This run uses the ASAP7 PDK with modified .lib files. The gates' delay, capacitance and power values were changed, so the results differ from those of the original ASAP7. The other PDK files (.lef, .gds, wire RC) are unchanged.

===== src/rtl/stopwatch_pkg.sv =====
// Shared types and field limits for the stopwatch timebase.
package stopwatch_pkg;

  typedef enum logic [1:0] {
    StIdle  = 2'd0,
    StRun   = 2'd1,
    StPause = 2'd2
  } sw_state_e;

  localparam logic [7:0] CS_MAX  = 8'd99;
  localparam logic [7:0] SEC_MAX = 8'd59;
  localparam logic [7:0] MIN_MAX = 8'd59;
  localparam logic [7:0] HR_MAX  = 8'd99;

endpackage


===== src/rtl/key_debounce.sv =====
// Raw active-low key -> 2-FF synchroniser -> stable counter -> one-cycle press pulse.
// Press pulse appears DBC+3 clocks after the raw key falls; release yields nothing.
module key_debounce #(
  parameter int unsigned DBC = 20
) (
  input  logic clk_i,
  input  logic rst_i,
  input  logic key_ni,
  output logic press_o
);

  localparam int unsigned CntW = $clog2(DBC + 1);
  localparam logic [CntW-1:0] CntLast = CntW'(DBC - 1);

  logic            sync1_q, sync2_q;
  logic            level_q, level_prev_q;
  logic            press_q;
  logic [CntW-1:0] cnt_q;

  // Synchronise, require DBC consecutive differing samples to flip, detect falling level.
  always_ff @(posedge clk_i) begin
    if (rst_i) begin
      sync1_q      <= 1'b1;
      sync2_q      <= 1'b1;
      level_q      <= 1'b1;
      level_prev_q <= 1'b1;
      press_q      <= 1'b0;
      cnt_q        <= '0;
    end else begin
      sync1_q <= key_ni;
      sync2_q <= sync1_q;
      if (sync2_q == level_q) begin
        cnt_q <= '0;
      end else if (cnt_q == CntLast) begin
        level_q <= sync2_q;
        cnt_q   <= '0;
      end else begin
        cnt_q <= cnt_q + 1'b1;
      end
      level_prev_q <= level_q;
      press_q      <= level_prev_q & ~level_q;
    end
  end

  assign press_o = press_q;

endmodule


===== src/rtl/stopwatch_core.sv =====
// hh:mm:ss'cc stopwatch timebase with start/stop, lap and clear keys.
// Define STOPWATCH_LAP_PAUSE_EN to also accept lap while paused (strobes the frozen time).
module stopwatch_core
  import stopwatch_pkg::*;
#(
  parameter int unsigned CLK_HZ      = 50000000,
  parameter int unsigned DEBOUNCE_MS = 20
) (
  input  logic       iCLK,
  input  logic       iRST,
  input  logic       iKEY_StartStop,
  input  logic       iKEY_Lap,
  input  logic       iKEY_Clear,
  output logic [7:0] oHour,
  output logic [7:0] oMinute,
  output logic [7:0] oSecond,
  output logic [7:0] oCS,
  output logic       oRecord_N,
  output logic       oRunning
);

  localparam int unsigned DBC       = (CLK_HZ / 1000) * DEBOUNCE_MS;
  localparam int unsigned PRESC_DIV = CLK_HZ / 100;
  localparam int unsigned PrescW    = (PRESC_DIV > 1) ? $clog2(PRESC_DIV) : 1;
  localparam logic [PrescW-1:0] PrescLast = PrescW'(PRESC_DIV - 1);

  logic ss_p, lap_p, clr_p;
  logic lap_ok, tick;

  sw_state_e         state_q;
  logic [PrescW-1:0] presc_q;
  logic [7:0]        hour_q, min_q, sec_q, cs_q;
  logic              record_nq;

  key_debounce #(.DBC(DBC)) u_key_ss (
    .clk_i  (iCLK),
    .rst_i  (iRST),
    .key_ni (iKEY_StartStop),
    .press_o(ss_p)
  );

  key_debounce #(.DBC(DBC)) u_key_lap (
    .clk_i  (iCLK),
    .rst_i  (iRST),
    .key_ni (iKEY_Lap),
    .press_o(lap_p)
  );

  key_debounce #(.DBC(DBC)) u_key_clr (
    .clk_i  (iCLK),
    .rst_i  (iRST),
    .key_ni (iKEY_Clear),
    .press_o(clr_p)
  );

  // Lap acceptance uses the pre-transition state; tick fires only while running.
  always_comb begin
`ifdef STOPWATCH_LAP_PAUSE_EN
    lap_ok = lap_p & ((state_q == StRun) | (state_q == StPause));
`else
    lap_ok = lap_p & (state_q == StRun);
`endif
    tick = (state_q == StRun) && (presc_q == PrescLast);
  end

  // Control FSM, prescaler, time-field cascade and lap strobe.
  always_ff @(posedge iCLK) begin
    if (iRST) begin
      state_q   <= StIdle;
      presc_q   <= '0;
      hour_q    <= '0;
      min_q     <= '0;
      sec_q     <= '0;
      cs_q      <= '0;
      record_nq <= 1'b1;
    end else begin
      record_nq <= ~lap_ok;

      if (state_q == StRun) begin
        if (tick) begin
          presc_q <= '0;
          if (cs_q == CS_MAX) begin
            cs_q <= '0;
            if (sec_q == SEC_MAX) begin
              sec_q <= '0;
              if (min_q == MIN_MAX) begin
                min_q  <= '0;
                hour_q <= (hour_q == HR_MAX) ? 8'd0 : hour_q + 8'd1;
              end else begin
                min_q <= min_q + 8'd1;
              end
            end else begin
              sec_q <= sec_q + 8'd1;
            end
          end else begin
            cs_q <= cs_q + 8'd1;
          end
        end else begin
          presc_q <= presc_q + 1'b1;
        end
      end

      // startstop outranks clear; clear is ignored while running.
      unique case (state_q)
        StIdle: begin
          if (ss_p) state_q <= StRun;
        end
        StRun: begin
          if (ss_p) state_q <= StPause;
        end
        StPause: begin
          if (ss_p) begin
            state_q <= StRun;
          end else if (clr_p) begin
            state_q <= StIdle;
            presc_q <= '0;
            hour_q  <= '0;
            min_q   <= '0;
            sec_q   <= '0;
            cs_q    <= '0;
          end
        end
        default: state_q <= StIdle;
      endcase
    end
  end

  assign oHour     = hour_q;
  assign oMinute   = min_q;
  assign oSecond   = sec_q;
  assign oCS       = cs_q;
  assign oRecord_N = record_nq;
  assign oRunning  = (state_q == StRun);

endmodule


===== config.mk =====
export PLATFORM = asap7
export DESIGN_NAME = stopwatch_core
export DESIGN_NICKNAME = d
export VERILOG_FILES = /design/src/rtl/stopwatch_pkg.sv /design/src/rtl/key_debounce.sv /design/src/rtl/stopwatch_core.sv
export SDC_FILE = /design/constraint.sdc
export NUM_CORES = 1
export LEC_CHECK = 0
export ABC_AREA = 1
export BC_NLDM_LIB_FILES = /design/modified/asap7sc7p5t_AO_RVT_FF_nldm_211120.lib /design/modified/asap7sc7p5t_INVBUF_RVT_FF_nldm_220122.lib /design/modified/asap7sc7p5t_OA_RVT_FF_nldm_211120.lib /design/modified/asap7sc7p5t_SIMPLE_RVT_FF_nldm_211120.lib /design/modified/asap7sc7p5t_SEQ_RVT_FF_nldm_220123.lib
export BUFFER_PORTS_ARGS = -buffer_cell BUFx2_ASAP7_75t_R
export CORE_ASPECT_RATIO = 0.8
export CORE_MARGIN = 1
export CORE_UTILIZATION = 35
export CORNER = BC
export DETAILED_ROUTE_END_ITERATION = 7
export PLACE_DENSITY = 0.63
export SYNTH_ARGS = -nofsm -noshare
export SYNTH_HDL_FRONTEND = slang
export SYNTH_HIERARCHICAL = 1
export SYNTH_MINIMUM_KEEP_SIZE = 0
export SYNTH_SLANG_ARGS = --single-unit

===== constraint.sdc =====
# times in ps, capacitances in fF
create_clock -name iCLK -period 152 [get_ports iCLK]
set_input_delay 15.2 -clock iCLK [delete_from_list [all_inputs] [get_ports iCLK]]
set_output_delay 15.2 -clock iCLK [all_outputs]
set_load 0.5 [all_outputs]

===== asap7_excerpts/config.mk =====
# Excerpt of asap7/config.mk
# A value set with ?= is a default, which the design's own settings replace.
export DONT_USE_CELLS          = *x1p*_ASAP7* *xp*_ASAP7*
export DONT_USE_CELLS          += SDF* ICG*
export PLACE_DENSITY ?= 0.60
export MIN_ROUTING_LAYER       ?= M2
export MIN_CLK_ROUTING_LAYER   ?= M4
export MAX_ROUTING_LAYER       ?= M7

===== asap7_excerpts/tech.lef =====
# Excerpt of asap7/lef/asap7_tech_1x_201209.lef
LAYER M1
  TYPE ROUTING ;
  DIRECTION VERTICAL ;
  PITCH 0.036 ;
  WIDTH 0.018 ;
END M1
LAYER M2
  TYPE ROUTING ;
  DIRECTION HORIZONTAL ;
  WIDTH 0.018 ;
  PITCH 0.045 0.036 ;
END M2
LAYER M3
  TYPE ROUTING ;
  DIRECTION VERTICAL ;
  PITCH 0.036 ;
  WIDTH 0.018 ;
END M3
LAYER M4
  TYPE ROUTING ;
  DIRECTION HORIZONTAL ;
  PITCH 0.048 ;
  WIDTH 0.024 ;
END M4
LAYER M5
  TYPE ROUTING ;
  DIRECTION VERTICAL ;
  PITCH 0.048 ;
  WIDTH 0.024 ;
END M5
LAYER M6
  TYPE ROUTING ;
  DIRECTION HORIZONTAL ;
  PITCH 0.064 ;
  WIDTH 0.032 ;
END M6
LAYER M7
  TYPE ROUTING ;
  DIRECTION VERTICAL ;
  PITCH 0.064 ;
  WIDTH 0.032 ;
  TYPE ROUTING ;
  DIRECTION VERTICAL ;
END M7
# Excerpt of asap7/lef/asap7sc7p5t_28_R_1x_220121a.lef
SITE asap7sc7p5t
  CLASS CORE ;
  SIZE 0.054 BY 0.270 ;
END asap7sc7p5t

===== asap7_excerpts/setRC.tcl =====
# Excerpt of asap7/setRC.tcl
# kohm/um and fF/um, for estimates until the routed wires are extracted.
set_layer_rc -layer M2 -resistance 4.62311E-02 -capacitance 1.84542E-01
set_layer_rc -layer M3 -resistance 3.63251E-02 -capacitance 1.53955E-01
set_layer_rc -layer M4 -resistance 2.03083E-02 -capacitance 1.89434E-01
set_layer_rc -layer M5 -resistance 1.93005E-02 -capacitance 1.71593E-01
set_layer_rc -layer M6 -resistance 1.18619E-02 -capacitance 1.76146E-01
set_layer_rc -layer M7 -resistance 1.25311E-02 -capacitance 1.47030E-01
set_wire_rc -signal -resistance 3.23151E-02 -capacitance 1.73323E-01
set_wire_rc -clock -resistance 5.13971E-02 -capacitance 1.44549E-01

===== asap7_excerpts/modified/cells.lib =====
/* modified .lib: these are not the original PDK's values */
/* An excerpt, not the whole library; the values are the modified ones that the flow read. It holds,
   for a selection of cell families, the type with the most total area after synthesis of the first
   run. It also covers part of the worst setup path after layout of the first run. Some of that
   path's arcs have their delay table, with only the index points near the path's slews and loads.
   The other tables are samples, cut to their first index points. All files have the units and
   conditions of the first. Other cells, attributes and tables are omitted. */
/* /design/modified/asap7sc7p5t_AO_RVT_FF_nldm_211120.lib (modified) */
library (asap7sc7p5t_AO_RVT_FF_nldm_211120) {
  delay_model : table_lookup;
  capacitive_load_unit (1,ff);
  leakage_power_unit : "1pW";
  time_unit : "1ps";
  voltage_unit : "1V";
  input_threshold_pct_fall : 50;
  input_threshold_pct_rise : 50;
  nom_voltage : 0.77;
  output_threshold_pct_fall : 50;
  output_threshold_pct_rise : 50;
  slew_lower_threshold_pct_fall : 10;
  slew_lower_threshold_pct_rise : 10;
  slew_upper_threshold_pct_fall : 90;
  slew_upper_threshold_pct_rise : 90;
  lu_table_template (delay_template_7x7_x1) {
    variable_1 : input_net_transition;
    variable_2 : total_output_net_capacitance;
  }
  cell (AOI21x1_ASAP7_75t_R) {
    area : 0.11664;
    leakage_power () {
      value : 42.0122;
    }
    pin (Y) {
      direction : output;
      function : "(!A1 * !B) + (!A2 * !B)";
      timing () {
        related_pin : "A1";
        timing_sense : negative_unate;
        timing_type : combinational;
        cell_rise (delay_template_7x7_x1) {
          index_1 ("5, 10");
          index_2 ("0.36, 0.72");
          values ( \
            "3.70025, 4.34271", \
            "4.28318, 4.9974" \
          );
        }
      }
    }
    pin (A1) {
      direction : input;
      capacitance : 0.867853;
    }
    pin (A2) {
      direction : input;
      capacitance : 0.762839;
    }
    pin (B) {
      direction : input;
      capacitance : 0.869134;
    }
  }
}
/* /design/modified/asap7sc7p5t_INVBUF_RVT_FF_nldm_220122.lib (modified) */
library (asap7sc7p5t_INVBUF_RVT_FF_nldm_211120) {
  lu_table_template (delay_template_7x7_x1) {
    variable_1 : input_net_transition;
    variable_2 : total_output_net_capacitance;
  }
  power_lut_template (power_template_7x7_x1) {
    variable_1 : input_transition_time;
    variable_2 : total_output_net_capacitance;
  }
  cell (BUFx2_ASAP7_75t_R) {
    area : 0.0729;
    pin (Y) {
      direction : output;
      function : "A";
      timing () {
        related_pin : "A";
        timing_sense : positive_unate;
        timing_type : combinational;
        cell_fall (delay_template_7x7_x1) {
          index_1 ("5, 10, 20");
          index_2 ("1.44, 2.88, 5.76");
          values ( \
            "12.7253, 14.8252, 18.4499", \
            "14.2813, 16.3828, 19.9797", \
            "17.2507, 19.3604, 22.9599" \
          );
        }
      }
    }
    pin (A) {
      direction : input;
      capacitance : 0.542419;
    }
  }
  cell (BUFx6f_ASAP7_75t_R) {
    area : 0.1458;
    leakage_power () {
      value : 260.93;
    }
    pin (Y) {
      direction : output;
      function : "A";
    }
    pin (A) {
      direction : input;
      capacitance : 1.25317;
    }
  }
  cell (INVx1_ASAP7_75t_R) {
    area : 0.04374;
    leakage_power () {
      value : 20.222;
    }
    pin (Y) {
      direction : output;
      function : "!A";
      internal_power () {
        related_pin : "A";
        rise_power (power_template_7x7_x1) {
          index_1 ("5, 10");
          index_2 ("0.72, 1.44, 2.88");
          values ( \
            "0.198265, 0.204194, 0.20906", \
            "0.190895, 0.194464, 0.198076" \
          );
        }
      }
    }
    pin (A) {
      direction : input;
      capacitance : 0.594833;
    }
  }
  cell (INVx2_ASAP7_75t_R) {
    area : 0.05832;
    pin (Y) {
      direction : output;
      function : "!A";
      timing () {
        related_pin : "A";
        timing_sense : negative_unate;
        timing_type : combinational;
        cell_fall (delay_template_7x7_x1) {
          index_1 ("10, 20, 40");
          index_2 ("2.88, 5.76");
          values ( \
            "4.15814, 6.02456", \
            "5.31665, 7.64154", \
            "6.81901, 9.92326" \
          );
        }
      }
    }
    pin (A) {
      direction : input;
      capacitance : 1.14879;
    }
  }
  cell (INVx4_ASAP7_75t_R) {
    area : 0.08748;
    pin (Y) {
      direction : output;
      function : "!A";
      timing () {
        related_pin : "A";
        timing_sense : negative_unate;
        timing_type : combinational;
        cell_fall (delay_template_7x7_x1) {
          index_1 ("10, 20");
          index_2 ("2.88, 5.76");
          values ( \
            "3.06354, 4.22853", \
            "3.85025, 5.36997" \
          );
        }
      }
    }
    pin (A) {
      direction : input;
      capacitance : 2.25617;
    }
  }
}
/* /design/modified/asap7sc7p5t_OA_RVT_FF_nldm_211120.lib (modified) */
library (asap7sc7p5t_OA_RVT_FF_nldm_211120) {
  lu_table_template (delay_template_7x7_x1) {
    variable_1 : input_net_transition;
    variable_2 : total_output_net_capacitance;
  }
  cell (OAI21x1_ASAP7_75t_R) {
    area : 0.11664;
    leakage_power () {
      value : 89.7431;
    }
    pin (Y) {
      direction : output;
      function : "(!A1 * !A2) + (!B)";
      timing () {
        related_pin : "A1";
        timing_sense : negative_unate;
        timing_type : combinational;
        cell_rise (delay_template_7x7_x1) {
          index_1 ("5, 10, 20");
          index_2 ("0.72, 1.44, 2.88");
          values ( \
            "7.09041, 8.87224, 12.3197", \
            "8.49045, 10.2443, 13.7023", \
            "10.827, 12.9963, 16.7005" \
          );
        }
      }
    }
    pin (A1) {
      direction : input;
      capacitance : 0.855055;
    }
    pin (A2) {
      direction : input;
      capacitance : 0.744455;
    }
    pin (B) {
      direction : input;
      capacitance : 0.951434;
    }
  }
}
/* /design/modified/asap7sc7p5t_SIMPLE_RVT_FF_nldm_211120.lib (modified) */
library (asap7sc7p5t_SIMPLE_RVT_FF_nldm_250407) {
  lu_table_template (delay_template_7x7) {
    variable_1 : input_net_transition;
    variable_2 : total_output_net_capacitance;
  }
  power_lut_template (power_template_7x7) {
    variable_1 : input_transition_time;
    variable_2 : total_output_net_capacitance;
  }
  cell (AND3x1_ASAP7_75t_R) {
    area : 0.08748;
    cell_leakage_power : 39.3342;
    leakage_power () {
      value : 39.3342;
    }
    pin (Y) {
      direction : output;
      function : "(A * B * C)";
      timing () {
        related_pin : "A";
        timing_sense : positive_unate;
        timing_type : combinational;
        cell_rise (delay_template_7x7) {
          index_1 ("5, 10");
          index_2 ("0.72, 1.44, 2.88");
          values ( \
            "8.49823, 9.87941, 12.2379", \
            "9.17573, 10.5492, 12.904" \
          );
        }
      }
    }
    pin (A) {
      direction : input;
      capacitance : 0.444259;
    }
    pin (B) {
      direction : input;
      capacitance : 0.416464;
    }
    pin (C) {
      direction : input;
      capacitance : 0.438884;
    }
  }
  cell (NAND2x1_ASAP7_75t_R) {
    area : 0.08748;
    cell_leakage_power : 59.1485;
    leakage_power () {
      value : 59.1485;
    }
    pin (Y) {
      direction : output;
      function : "(!A) + (!B)";
      internal_power () {
        related_pin : "B";
        rise_power (power_template_7x7) {
          index_1 ("5, 10, 20");
          index_2 ("0.72, 1.44, 2.88");
          values ( \
            "0.341869, 0.373774, 0.402966", \
            "0.311805, 0.339486, 0.371682", \
            "0.301176, 0.317736, 0.339951" \
          );
        }
      }
    }
    pin (A) {
      direction : input;
      capacitance : 1.0574;
    }
    pin (B) {
      direction : input;
      capacitance : 1.05894;
    }
  }
  cell (NAND2x2_ASAP7_75t_R) {
    area : 0.1458;
    pin (Y) {
      direction : output;
      function : "(!A) + (!B)";
      timing () {
        related_pin : "B";
        timing_sense : negative_unate;
        timing_type : combinational;
        cell_rise (delay_template_7x7) {
          index_1 ("5, 10");
          index_2 ("1.44, 2.88, 5.76, 11.52");
          values ( \
            "3.36155, 4.47452, 6.58954, 10.6889", \
            "4.19917, 5.32221, 7.4473, 11.574" \
          );
        }
      }
    }
    pin (A) {
      direction : input;
      capacitance : 2.05711;
    }
    pin (B) {
      direction : input;
      capacitance : 2.17732;
    }
  }
  cell (NOR2x1_ASAP7_75t_R) {
    area : 0.08748;
    cell_leakage_power : 22.9365;
    leakage_power () {
      value : 22.9365;
    }
    pin (Y) {
      direction : output;
      function : "(!A * !B)";
      timing () {
        related_pin : "A";
        timing_sense : negative_unate;
        timing_type : combinational;
        cell_rise (delay_template_7x7) {
          index_1 ("5, 10, 20");
          index_2 ("0.72, 1.44, 2.88");
          values ( \
            "6.52121, 8.33682, 11.8879", \
            "7.69256, 9.56612, 13.135", \
            "9.20163, 11.4354, 15.401" \
          );
        }
      }
    }
    pin (A) {
      direction : input;
      capacitance : 0.849763;
    }
    pin (B) {
      direction : input;
      capacitance : 0.861268;
    }
  }
  cell (OR2x2_ASAP7_75t_R) {
    area : 0.08748;
    cell_leakage_power : 71.5553;
    leakage_power () {
      value : 71.5553;
    }
    pin (Y) {
      direction : output;
      function : "(A) + (B)";
      timing () {
        related_pin : "A";
        timing_sense : positive_unate;
        timing_type : combinational;
        cell_rise (delay_template_7x7) {
          index_1 ("5, 10");
          index_2 ("1.44, 2.88, 5.76");
          values ( \
            "13.5695, 15.807, 19.7515", \
            "15.0522, 17.2839, 21.2357" \
          );
        }
      }
    }
    pin (A) {
      direction : input;
      capacitance : 0.528189;
    }
    pin (B) {
      direction : input;
      capacitance : 0.526279;
    }
  }
  cell (XOR2x2_ASAP7_75t_R) {
    area : 0.16038;
    cell_leakage_power : 151.411;
    leakage_power () {
      value : 151.411;
    }
    pin (Y) {
      direction : output;
      function : "(A * !B) + (!A * B)";
      timing () {
        related_pin : "A";
        timing_sense : non_unate;
        timing_type : combinational;
        cell_rise (delay_template_7x7) {
          index_1 ("5, 10, 20");
          index_2 ("1.44, 2.88, 5.76");
          values ( \
            "14.7867, 16.4416, 19.2587", \
            "15.7259, 17.3835, 20.2", \
            "17.3595, 19.0184, 21.8367" \
          );
        }
      }
    }
    pin (A) {
      direction : input;
      capacitance : 0.836494;
    }
    pin (B) {
      direction : input;
      capacitance : 0.908662;
    }
  }
}
/* /design/modified/asap7sc7p5t_SEQ_RVT_FF_nldm_220123.lib (modified) */
library (asap7sc7p5t_SEQ_RVT_FF_nldm_220123) {
  lu_table_template (delay_template_7x7) {
    variable_1 : input_net_transition;
    variable_2 : total_output_net_capacitance;
  }
  power_lut_template (passive_power_template_7x1) {
    variable_1 : input_transition_time;
  }
  cell (DFFHQNx1_ASAP7_75t_R) {
    area : 0.2916;
    leakage_power () {
      value : 100.968;
    }
    pin (QN) {
      direction : output;
      function : "IQN";
      timing () {
        related_pin : "CLK";
        timing_sense : non_unate;
        timing_type : rising_edge;
        cell_rise (delay_template_7x7) {
          index_1 ("5, 10");
          index_2 ("0.72, 1.44, 2.88, 5.76");
          values ( \
            "20.2529, 22.2517, 25.5197, 30.9897", \
            "21.1967, 23.1716, 26.4433, 31.9256" \
          );
        }
      }
    }
    pin (CLK) {
      direction : input;
      capacitance : 0.339307;
      internal_power () {
        when : "(!D * !QN)";
        fall_power (passive_power_template_7x1) {
          index_1 ("5, 10, 20");
          values ( \
            "0.861327, 0.854374, 0.848186" \
          );
        }
      }
    }
    pin (D) {
      direction : input;
      capacitance : 0.403878;
    }
    ff (IQN,IQNN) {
      clocked_on : "CLK";
      next_state : "!D";
    }
  }
}

(results with the modified .lib)
# --- Yosys cells after proc, flatten, opt, wreduce, memory -nomap -nowiden ---
# Cells that the tools add are included.
op_classes:
  n_addsub: 8
  eq_ne: 16
  n_mux: 40
  bitwise_logic: 11
  reduce_logical: 9
op_table:
  columns: ["operator", "n"]
  rows:
  - ["2-to-1 mux 8 bit", 30]
  - ["2-to-1 mux 19 bit", 5]
  - ["adder 20 x 1 -> 20 bit (second input constant)", 3]
  - ["equality test 20 bit (second input constant)", 3]
  - ["adder 8 x 1 -> 8 bit (second input constant)", 4]
  - ["adder 19 x 1 -> 19 bit (second input constant)", 1]
  - ["equality test 19 bit (second input constant)", 1]
  - ["equality test 8 x 6 -> 1 bit (second input constant)", 2]
  - ["equality test 8 x 7 -> 1 bit (second input constant)", 2]
  - ["OR reduction 3 bit", 3]
  - ["2-to-1 mux 2 bit", 4]
  - ["inverter 1 bit", 7]
  - ["case mux 2 bit (3 select lines)", 1]
  - ["AND reduction 2 bit", 3]
  - ["AND 1 bit", 4]
  - ["inequality test 2 x 1 -> 1 bit (second input constant)", 2]
  - ["equality test 1 bit", 3]
  - ["inequality test 3 x 1 -> 1 bit (second input constant)", 1]
  - ["AND reduction 3 bit", 1]
  - ["equality test 2 x 1 -> 1 bit (second input constant)", 1]
  - ["equality test 2 bit (second input constant)", 1]
  - ["zero test 2 bit", 1]
  - ["logical AND 1 bit", 1]
totals:
  ff_bits: 129

# --- Logic depth before layout (Yosys ltp) ---
# Gate-level depths: netlist of the first run.
depth:
  word_depth: 10
  mapped_depth: 13
  depth_no_buf: 12

# --- Modules after synthesis ---
# The synthesis of the first run kept the hierarchy.
modules_own_cells:
  columns: ["module", "instances", "cells_each", "area_each_um2", "seq_area_each_um2"]
  rows:
  - ["key_debounce", 3, 183, 22.555, 7.290]
  - ["stopwatch_core", 1, 481, 54.515, 15.746]

# --- Least setup slack after synthesis of the first run ---
# OpenSTA, ideal clock, no wires.
synth_path:
  path_type: "register to register"
  startpoint: "reg presc_q[16]"
  endpoint: "reg min_q[4] (netlist: oMinute[4])"
  arrival_ps: 105.0
  t_required_ps: 143.2
  setup_slack_ps: 38.1
  path_stages_with_launch: 11
  synth_period_minus_slack_ps: 113.9
  path_cell_list: "DFFHQNx1 -> NOR2x1 -> NAND2x1 -> NOR2x1 -> AND3x1 -> BUFx6f -> NAND2x2 -> AOI21x1 -> INVx2 -> AND3x1 -> BUFx6f"
synth_between:
  elab_chain_cells: 7
synth_rtl:
  columns: ["item", "line", "rtl"]
  rows:
  - ["start: declaration", "stopwatch_core.sv:31", "logic [PrescW-1:0] presc_q;"]
  - ["start signal: assignment", "stopwatch_core.sv:99", "presc_q <= presc_q + 1'b1;"]
  - ["equality test 19 bit (*)", "stopwatch_core.sv:63", "tick = (state_q == StRun) && (presc_q == PrescLast);"]
  - ["logical AND 1 bit (*)", "stopwatch_core.sv:63", null]
  - ["2-to-1 mux 8 bit (*)", "stopwatch_core.sv:80", "if (tick) begin"]
  - ["2-to-1 mux 8 bit (*)", "stopwatch_core.sv:79", "if (state_q == StRun) begin"]
  - ["2-to-1 mux 8 bit", "stopwatch_core.sv:114", "end else if (clr_p) begin"]
  - ["2-to-1 mux 8 bit", "stopwatch_core.sv:112", "if (ss_p) begin"]
  - ["2-to-1 mux 8 bit (*)", "stopwatch_core.sv:104", "unique case (state_q)"]
  - ["end signal: assignment", "stopwatch_core.sv:90", "min_q <= min_q + 8'd1;"]
  - ["end: declaration", "stopwatch_core.sv:32", "logic [7:0] hour_q, min_q, sec_q, cs_q;"]
# Mark *: on every way between the ends. The rest lies on a longest branch, timed or not.
# A chain may end at the register's enable or synchronous reset.

# --- Final worst setup path of the first run ---
layout_path:
  startpoint: "reg state_q[0]"
  endpoint: "out oRunning"
layout_between:
  elab_chain_cells: 1
layout_rtl:
  columns: ["item", "line", "rtl"]
  rows:
  - ["start: declaration", "stopwatch_core.sv:30", "sw_state_e state_q;"]
  - ["start signal: assignment", "stopwatch_core.sv:69", "state_q <= StIdle;"]
  - ["start signal: assignment", "stopwatch_core.sv:106", "if (ss_p) state_q <= StRun;"]
  - ["start signal: assignment", "stopwatch_core.sv:109", "if (ss_p) state_q <= StPause;"]
  - ["equality test 2 x 1 -> 1 bit", "stopwatch_core.sv:133", "assign oRunning = (state_q == StRun);"]
  - ["end: declaration", "stopwatch_core.sv:19", "output logic oRunning"]
# Every way passes these cells.

# --- The excerpt's cells in the synthesized netlist of the first run ---
synth_cell_usage:
  columns: ["cell", "n", "total_area_um2"]
  rows:
  - ["DFFHQNx1", 129, 37.616]
  - ["NAND2x1", 154, 13.472]
  - ["INVx1", 184, 8.048]
  - ["AOI21x1", 66, 7.698]
  - ["NOR2x1", 67, 5.861]
  - ["AND3x1", 66, 5.774]
  - ["XOR2x2", 33, 5.293]
  - ["INVx2", 49, 2.858]
  - ["BUFx6f", 12, 1.750]
  - ["NAND2x2", 11, 1.604]
  - ["OAI21x1", 10, 1.166]
  - ["BUFx2", 10, 0.729]
  - ["OR2x2", 6, 0.525]
  - ["INVx4", 1, 0.087]
  - ["other types (19)", 232, 29.699]
  - ["all cells", 1030, 122.180]

# --- Slew, load and delay along the final worst setup path of the first run ---
# With extracted wires. A load is pins plus wire; the timer also models wire resistance, so a delay can differ from the table's value at that load.
layout_launch:
  path_type: "register to output"
  launch_clock_arrival_ps: 56.0
layout_path_arcs:
  columns: ["cell", "pins", "edges", "input_wire_delay_ps", "input_slew_ps", "load_fF", "arc_delay_ps"]
  rows:
  - ["DFFHQNx1", "CLK to QN", "rise to rise", 0.0, 8.4, 2.25, 24.7]
  - ["INVx2", "A to Y", "rise to fall", 0.1, 13.4, 3.55, 4.9]
  - ["NAND2x2", "B to Y", "fall to rise", 0.3, 6.7, 5.39, 6.4]
  - ["INVx4", "A to Y", "rise to fall", 0.6, 12.3, 5.64, 4.1]
  - ["BUFx2", "A to Y", "fall to fall", 0.2, 5.9, 1.05, 12.4]
layout_path_end:
  arrival_ps: 109.8
  t_required_ps: 136.8
  setup_slack_ps: 27.0

(results with the modified .lib)
==> flow_summary.ini, run 1 <==
[global_route]
grt_pass1_wl_um = 3140
grt.total_usage = 0.0558
grt_max_degree = 17
grt_overflow = 0
first_global_vias = 6793

[drt]
via_per_inst = 6.14
wl_per_cell_um = 1.56
drt_pass1_iterations = 3
drt-total-wl_um = 1880
num_vias = 7403
route.detailed.drc = 0
ant_nets = 0
drt_iter0_drc = 160

[critical_path]
crit_path_start_kind = flip-flop
cp_max_fo = 7
critical-path-slowest-cell = DFFHQNx1
crit_arrival_ps = 110
end_kind = output port
critPathMaxStageDelay_ps = 25
cp.required_ps = 137
crit_chain = INVx2 > NAND2x2 > INVx4 > BUFx2
path_class = flip-flop to output port

[yosys]
synth_common_cells = INVx1, NAND2x1, DFFHQNx1
synth.most_common_cell = INVx1
synth_area_leader_cell = DFFHQNx1
synth_top_area_share = 0.308
yosysSeqAreaShare = 0.308
synth_ff_type = DFFHQNx1
synthTopCellsByArea = DFFHQNx1, NAND2x1, NAND3x1, INVx1, AOI21x1
yosys.cell_types.count = 33
async_reset_ff_frac = 0
avgSynthCellArea_um2 = 0.119
syn_area_um2 = 122
ys_ff_latch = 129
yosys_warnings = 35
netlist_instances = 1030
syn_nets = 1035

[final_layout]
syn_to_final_growth_pct = 7.58
fin_util = 0.383
fin_nets = 1076
drive_above_1_share = 0.256
n_antenna_cell = 0

[clock_tree]
cts_buffer_depth = 2
cts_hold_buf = 11
insertion_delay_ps = 58
cts_setup_buffers = 0
cts_buffers = 17
cts_root_buf = BUFx4
tritoncts = done
cts.sinks = 129
cts_resized = 0
clk_pin_slew_ps = 9
cts_max_level = 4

[pwr]
power_frac_seq = 0.541
internal_power_uw = 2380
powerDensity_nw_per_um2 = 21500
p_comb_frac = 0.019
peakVddDrop_mv = 9.18
swShare = 0.156
p_sw_uw = 439
clkPwrFrac = 0.440
p_leak_uw = 0.0610

[sta]
slew_viol_final = 0
fin_crit_ps = 125
fin_skew_ps = 3.76
grt_setup_unrepaired = false
worst_pin_slew_ps = 53.8
setup_viol = 0
hold_viol = 0
holdWs_ps = 5.33
relSlewSlack = 0.832
fmax_mhz = 8000
finalCritPeriodShare = 0.822
final.setup.tns_ps = 0

[placed_design]
hpwl_um = 1470
place_congestion = 0.537
numPortBuffers = 38

[floorplan]
die_area_um2 = 428
pin_count = 39
coreArea_um2 = 343
die_w_um = 22.9
die_h_um = 18.7
num_rows = 61
start_util = 0.356

[status]
status = finished, final reports clean

[flow_run]
maxCapViolCount = 0

[hold_path]
hold_class = input pin to flip-flop
## metal layers
| metal | global-route usage | routed length (um) | vias to the layer above |
|---|---|---|---|
| M7 | 0 | 0 | - |
| M5 | 0.0135 | 26 | 0 |
| M6 | 0 | 0 | 0 |
| M2 | 0.144 | 936 | 3933 |
| M3 | 0.0996 | 821 | 198 |
| M1 | - | - | 3238 |
| M4 | 0.0166 | 93 | 34 |
## cell families (layout without fill, tap and decap cells)
group                  Yosys count  after routing  share of synthesized area
buffers and inverters          263            316                      0.116
XOR/XNOR                        39             39                     0.0512
flip-flops                     129            129                      0.308
AO/OA/AOI/OAI                  102            102                     0.0980
AND/OR/NAND/NOR                497            497                      0.426
## cell type report
type | count | area (um^2)
flip-flops and latches | 129 | 37.6
inverters | 236 | 11.1
well taps | 122 | 3.56
repair buffers | 49 | 3.57
fillers | 1651 | 212
multi-input cells | 638 | 70.3
clock buffers | 31 | 5.22
## sequential cells by signal (all words and copies together) (netlist names), 2 cells and up
name,cells
oHour,8
u_key_clr/cnt_q,20
u_key_ss/cnt_q,20
u_key_lap/cnt_q,20
presc_q,19
state_q,2
oMinute,8
oCS,8
oSecond,8
## path summary, 6_finish.rpt
check | end | from | cells past startpoint | slack (ps)
max | oRunning | state_q[0]$_SDFFE_PP0P_ | 4 | 27
min | oMinute[0]$_SDFF_PP0_ | iRST | 4 | 5
max reg2reg | oCS[4]$_SDFF_PP0_ | u_key_ss/press_o$_SDFF_PP0_ | 10 | 31
min reg2reg | u_key_clr/sync2_q$_SDFF_PP1_ | u_key_clr/sync1_q$_SDFF_PP1_ | 1 | 15
## critical path: cells and delay by family, from the launching register on
family | cells | cell delay [ps]
buffers and inverters | 3 | 21
DFF | 1 | 25
and+or+nand+nor | 1 | 6
## cell usage in the layout (no fill, tap or decap)
cell	instances
AND2x2	57
AOI21x1	66
OR2x2	6
AND4x2	3
NAND3x1	81
AND5x1	1
AND3x1	66
BUFx5	8
NOR2x1	67
OA211x2	1
AOI211x1	3
NAND2x1	154
INVx4	1
OA21x2	1
OAI21x1	10
AND2x4	17
NAND3x2	1
INVx2	49
NOR2x2	7
BUFx10	16
AO21x1	17
AO31x2	2
BUFx12	3
XOR2x2	33
OR3x1	1
INVx1	184
BUFx2	52
DFFHQNx1	129
AND4x1	25
NAND2x2	11
BUFx4	1
INVx3	2
AOI221x1	2
XNOR2x2	6
## stage by stage
stage	instances	total power, uW	instance area (um^2)	setup WS (ps)
floorplan	1030	1610	122	38.1
global placement	1163	1610	125	31.3
detailed placement	1163	1610	125	30.4
CTS	1205	2850	131	23.4
global route	1205	2890	131	19.8
finish	1205	2820	131	27.0
## power groups by stage
stage               Clock (uW)  Combinational (uW)  Sequential [uW]
global route              1310                57.3             1520
finish                    1240                54.2             1530
detailed placement           0                49.2             1570
CTS                       1270                55.0             1530
floorplan                    0                45.4             1570
global placement             0                49.0             1570
Note: power is estimated with default switching activity, not from simulation.
==> run 2, diff against run 1 <==
Settings changed: ABC_AREA 1 to 0, PLACE_DENSITY 0.63 to 0.64.
Clock period 152 ps to 120 ps, I/O delays scaled along.
(results with the modified .lib)
==> flow_summary.ini, run 2 <==
[critical_path]
cp.required_ps = 172
critical-path-slowest-cell = OR5x1
end_kind = flip-flop
crit_path_start_kind = flip-flop
r2r_end = oHour[7]$_SDFF_PP0_
crit_chain = OR4x1 > OR4x1 > OR5x1 > BUFx3 > OR5x1 > OR3x1 > AND3x1
r2r-start = oCS[6]$_SDFF_PP0_
reg2reg_slack_ps = -66
critPathMaxStageDelay_ps = 33
crit_arrival_ps = 238
reg2reg_depth = 7
cp_max_fo = 4
path_class = flip-flop to flip-flop

[drt]
ant_nets = 0
drt-total-wl_um = 1700
route.detailed.drc = 0
highest_layer = M5
wl_m3_um = 775
via_per_inst = 6.46
drt-m2-wl_um = 781
wl_per_cell_um = 1.67
num_vias = 6577
m4_length_um = 107
drt_pass1_iterations = 4
drt_iter0_drc = 98

[yosys]
yosys_warnings = 35
yosysSeqAreaShare = 0.409
netlist_instances = 740
async_reset_ff_frac = 0
avgSynthCellArea_um2 = 0.124
syn_nets = 745
yosys.cell_types.count = 25
synth_ff_type = DFFHQNx1
syn_area_um2 = 91.9
synthTopCellsByArea = DFFHQNx1, BUFx2, AND3x1, NAND2x1, OR3x1
synth_common_cells = DFFHQNx1, BUFx2, AND3x1
synth.most_common_cell = DFFHQNx1
synth_top_area_share = 0.409
ys_ff_latch = 129
synth_area_leader_cell = DFFHQNx1

[final_layout]
fin_nets = 904
n_antenna_cell = 0
reg_top3 = u_key_clr/cnt_q (20), u_key_lap/cnt_q (20), u_key_ss/cnt_q (20)
syn_to_final_growth_pct = 26.6
final_common_cell = BUFx3
layout_common_cells = BUFx3, DFFHQNx1, AND3x1, NAND2x1, OR3x1
drive_above_1_share = 0.453

[clock_tree]
tritoncts = done
cts_max_level = 4
insertion_delay_ps = 57
cts_buffers = 17
clk_pin_slew_ps = 10
cts.sinks = 129
cts_buffer_depth = 2
cts_root_buf = BUFx4

[sta]
relSlewSlack = 0.866
fin_crit_ps = 186
slew_viol_final = 0
hold_viol = 0
fin_skew_ps = 3.25
grt_setup_unrepaired = true
finalCritPeriodShare = 1.55
fmax_mhz = 5370
fin_ws_ps = -66.3
setup_viol = 106
worst_pin_slew_ps = 43.0
holdWs_ps = 5.33

[placed_design]
hpwl_um = 1170
numPortBuffers = 38
dp_slack_ps = -64.0
place_congestion = 0.551

[floorplan]
coreArea_um2 = 259
start_util = 0.355
num_rows = 53
die_w_um = 20.1
die_area_um2 = 332
die_h_um = 16.5
pin_count = 39

[hold_path]
worstHoldPathCells = 5
hold_class = input pin to flip-flop
hold_start = iKEY_Lap
worstHoldEndpoint = u_key_lap/sync1_q$_SDFF_PP1_

[flow_run]
maxCapViolCount = 0

[pwr]
powerDensity_nw_per_um2 = 30500
peakVddDrop_mv = 11.1
p_leak_uw = 0.0797

[global_route]
first_global_vias = 5919
grt_max_degree = 17
grt_pass1_wl_um = 2710
grt.total_usage = 0.0634
grt_overflow = 0

[status]
status = complete, but fails checks
violations = setup timing
==> run 2: cell count changes in the layout (fill, tap and decap cells not counted), sizes merged, moves of 37 or more <==
cell | before | now
OR4 | 0 | 37
NAND3 | 82 | 0
BUF | 80 | 271
AOI21 | 66 | 0
NOR2 | 74 | 11
AND2 | 74 | 24
OR3 | 1 | 51
NAND2 | 165 | 81
INV | 236 | 71
==> run 2: critical path, delay by kind of cell, from the launching register on <==
family,cells,cell delay [ps]
buffers and inverters,1,17
AND/OR/NAND/NOR,6,141
flip-flops,1,22
==> run 2: worst max path at each step <==
stage / startpoint / end / slack [ps] / depth (start not counted)
2_1_floorplan: oCS[0]$_SDFF_PP0_ / oHour[3]$_SDFF_PP0_ / -79 / 7
3_3_place_gp: oCS[6]$_SDFF_PP0_ / oHour[6]$_SDFF_PP0_ / -64 / 7
3_5_place_dp: oCS[6]$_SDFF_PP0_ / oHour[6]$_SDFF_PP0_ / -64 / 7
4_1_cts: oCS[6]$_SDFF_PP0_ / oHour[7]$_SDFF_PP0_ / -64 / 7
5_1_grt: oCS[1]$_SDFF_PP0_ / oHour[7]$_SDFF_PP0_ / -71 / 7
6_report: oCS[6]$_SDFF_PP0_ / oHour[7]$_SDFF_PP0_ / -66 / 7
==> run 2: layout make-up <==
type	instances	area, um^2
inverters	64	3.06
multi-input cells	441	43.9
fillers	1240	143
clock inverters	7	0.539
well taps	106	3.09
clock buffers	25	4.69
repair buffers	246	23.4
flip-flops and latches	129	37.6
==> run 2: what timing repair did <==
action | in CTS | in global routing
gates cloned | 6 | 1
setup buffers | 32 | 15
hold endpoints to repair | 34 | 0
pin swaps | 62 | 35
resized for setup | 74 | 23
endpoints found under the setup margin | 118 | 119
hold buffers | 12 | 0
==> run 2: routing by layer <==
layer,GRT usage,up-vias
M1,-,2762
M2,0.156,3545
M3,0.116,240
M4,0.0206,30
M5,0.0168,0
M6,0,0
M7,0,-
==> run 2: cell families after synthesis <==
group / count (synthesis) / synth area share
flip-flops: 129 / 0.409
buffers and inverters: 170 / 0.118
XOR/XNOR: 26 / 0.0454
AND/OR/NAND/NOR: 362 / 0.363
AO/OA/AOI/OAI: 53 / 0.0636
==> run 2: through the flow <==
step,total power (uW),setup TNS [ps],cell area [um^2],utilization,instances
3_5_place_dp,2030,-3706,104,0.400,930
3_3_place_gp,2030,-3696,104,0.400,930
5_1_grt,3630,-4213,116,0.449,1018
2_1_floorplan,2020,-4002,93.1,-,740
4_1_cts,3570,-3638,115,0.444,1009
6_report,3550,-3751,116,0.449,1018
==> run 2: report_power, final <==
part / internal (uW) / total, uW / switching, uW
logic: 37.9 / 67.4 / 29.4
clock network: 999 / 1550 / 555
registers: 1930 / 1930 / 2.33
total: 2970 / 3550 / 587
==> run 3, diff against run 2 <==
Settings changed: GPL_TIMING_DRIVEN from default to 0, PLACE_DENSITY 0.64 to 0.66, SKIP_CTS_REPAIR_TIMING from default to 1.
Clock period 120 ps to 165 ps, I/O delays scaled along.
(results with the modified .lib)
==> flow_summary.ini, run 3 (synthesis results as in run 2) <==
[critical_path]
end_kind = flip-flop
path_class = flip-flop to flip-flop
critical-path-slowest-cell = OR5x1
crit_path_start_kind = flip-flop
crit_chain = OR4x1 > OR4x1 > OR5x1 > OR3x2 > OA21x2 > OA211x2 > BUFx6f
critPathMaxStageDelay_ps = 36
crit_path_frequent_cell = OR4x1
crit_arrival_ps = 258
cp_top_family = simple AND/OR/NAND/NOR gates
cp_max_fo = 4
critPathBufInv = 1
cp.required_ps = 216

[floorplan]
coreArea_um2 = 259
die_w_um = 20.1
die_area_um2 = 332
pin_count = 39
start_util = 0.355
die_h_um = 16.5
num_rows = 53

[drt]
wl_per_cell_um = 1.67
drt-m2-wl_um = 713
m4_length_um = 103
wl_m3_um = 715
highest_layer = M5
ant_nets = 0
num_vias = 6263
drt_pass1_iterations = 4
drt_iter0_drc = 128
via_per_inst = 6.65
drt-total-wl_um = 1570
route.detailed.drc = 0

[final_layout]
final_common_cell = DFFHQNx1
nFillCells = 1245
syn_to_final_growth_pct = 16.2
drive_above_1_share = 0.386
fin_nets = 828
layout_common_cells = DFFHQNx1, BUFx2, AND3x1, NAND2x1, INVx1
n_antenna_cell = 0
reg_top3 = u_key_clr/cnt_q (20), u_key_lap/cnt_q (20), u_key_ss/cnt_q (20)

[pwr]
powerDensity_nw_per_um2 = 23900
power_frac_seq = 0.550
p_leak_uw = 0.0599
swShare = 0.164
peakVddDrop_mv = 8.04
p_comb_frac = 0.017
total_power_uw = 2560
clkPwrFrac = 0.434
p_sw_uw = 418
internal_power_uw = 2140

[clock_tree]
clk_pin_slew_ps = 9
cts_buffers = 17
insertion_delay_ps = 56
cts_max_level = 4
tritoncts = done
cts_buffer_depth = 2
cts_root_buf = BUFx4
cts.sinks = 129

[hold_path]
hold_class = input pin to flip-flop

[sta]
grt_setup_unrepaired = true
fmax_mhz = 4850
relSlewSlack = 0.869
worst_pin_slew_ps = 42.0
fin_crit_ps = 206
holdWs_ps = 7.30
fin_ws_ps = -41.4
fin_skew_ps = 3.72
slew_viol_final = 0
hold_viol = 0
finalCritPeriodShare = 1.25
setup_viol = 49

[global_route]
grt_overflow = 0
first_global_vias = 5512
grt_max_degree = 17
grt_pass1_wl_um = 2510
grt.total_usage = 0.0572

[status]
status = complete, but fails checks
violations = setup timing

[placed_design]
hpwl_um = 1070
dp_slack_ps = -50.8
place_congestion = 0.548
numPortBuffers = 38

[flow_run]
maxCapViolCount = 0
## run 3: cell count changes in the layout (fill, tap and decap cells not counted), sizes merged
cell,change
BUF,-76
## run 3: area by class of cell
cell class	instances	area [um^2]	area share
multi-input cells	441	43.7	0.409
inverters	64	2.80	0.0262
clock buffers	25	4.61	0.0431
plain buffers	69	5.74	0.0538
clock inverters	7	0.569	0.00532
well taps	106	3.09	0.0289
flip-flops and latches	129	37.7	0.353
repair buffers	101	8.63	0.0808
## run 3: power groups by stage
| stage | Sequential, uW | Clock (uW) | Combinational [uW] |
|---|---|---|---|
| after global placement | 1440 | 0 | 31.7 |
| after floorplan | 1440 | 0 | 23.6 |
| after CTS | 1410 | 1130 | 31.7 |
| after global routing | 1400 | 1170 | 45.4 |
| final | 1410 | 1110 | 43.0 |
| after detailed placement | 1440 | 0 | 31.6 |
## run 3: worst min-delay path: stages
cell and delay [ps]:
BUFx2 10, BUFx2 11, BUFx2 19, INVx1 8
NAND2x1 3
## run 3: final timing paths
kind / from / to / slack (ps) / cells after the start
setup / recovery: oCS[0]$_SDFF_PP0_ / oHour[6]$_SDFF_PP0_ / -41 / 7
hold / removal: iRST / u_key_clr/sync2_q$_SDFF_PP1_ / 7 / 5
setup reg to reg: oCS[0]$_SDFF_PP0_ / oHour[6]$_SDFF_PP0_ / -41 / 7
hold reg to reg: u_key_lap/sync1_q$_SDFF_PP1_ / u_key_lap/sync2_q$_SDFF_PP1_ / 17 / 1
## run 3: layer usage
metal,global-route usage,up-vias
M7,0,-
M6,0,0
M5,0.0165,0
M4,0.0199,47
M3,0.103,242
M2,0.142,3364
M1,-,2610
## run 3: metrics by stage
step	cells	setup TNS, ps	area [um^2]	utilization
5_1_grt	942	-1288	107	0.413
2_1_floorplan	740	-590	92.3	-
3_3_place_gp	884	-1277	98.2	0.379
6_report	942	-1103	107	0.413
4_1_cts	916	-1359	103	0.399
3_5_place_dp	884	-1266	98.2	0.379
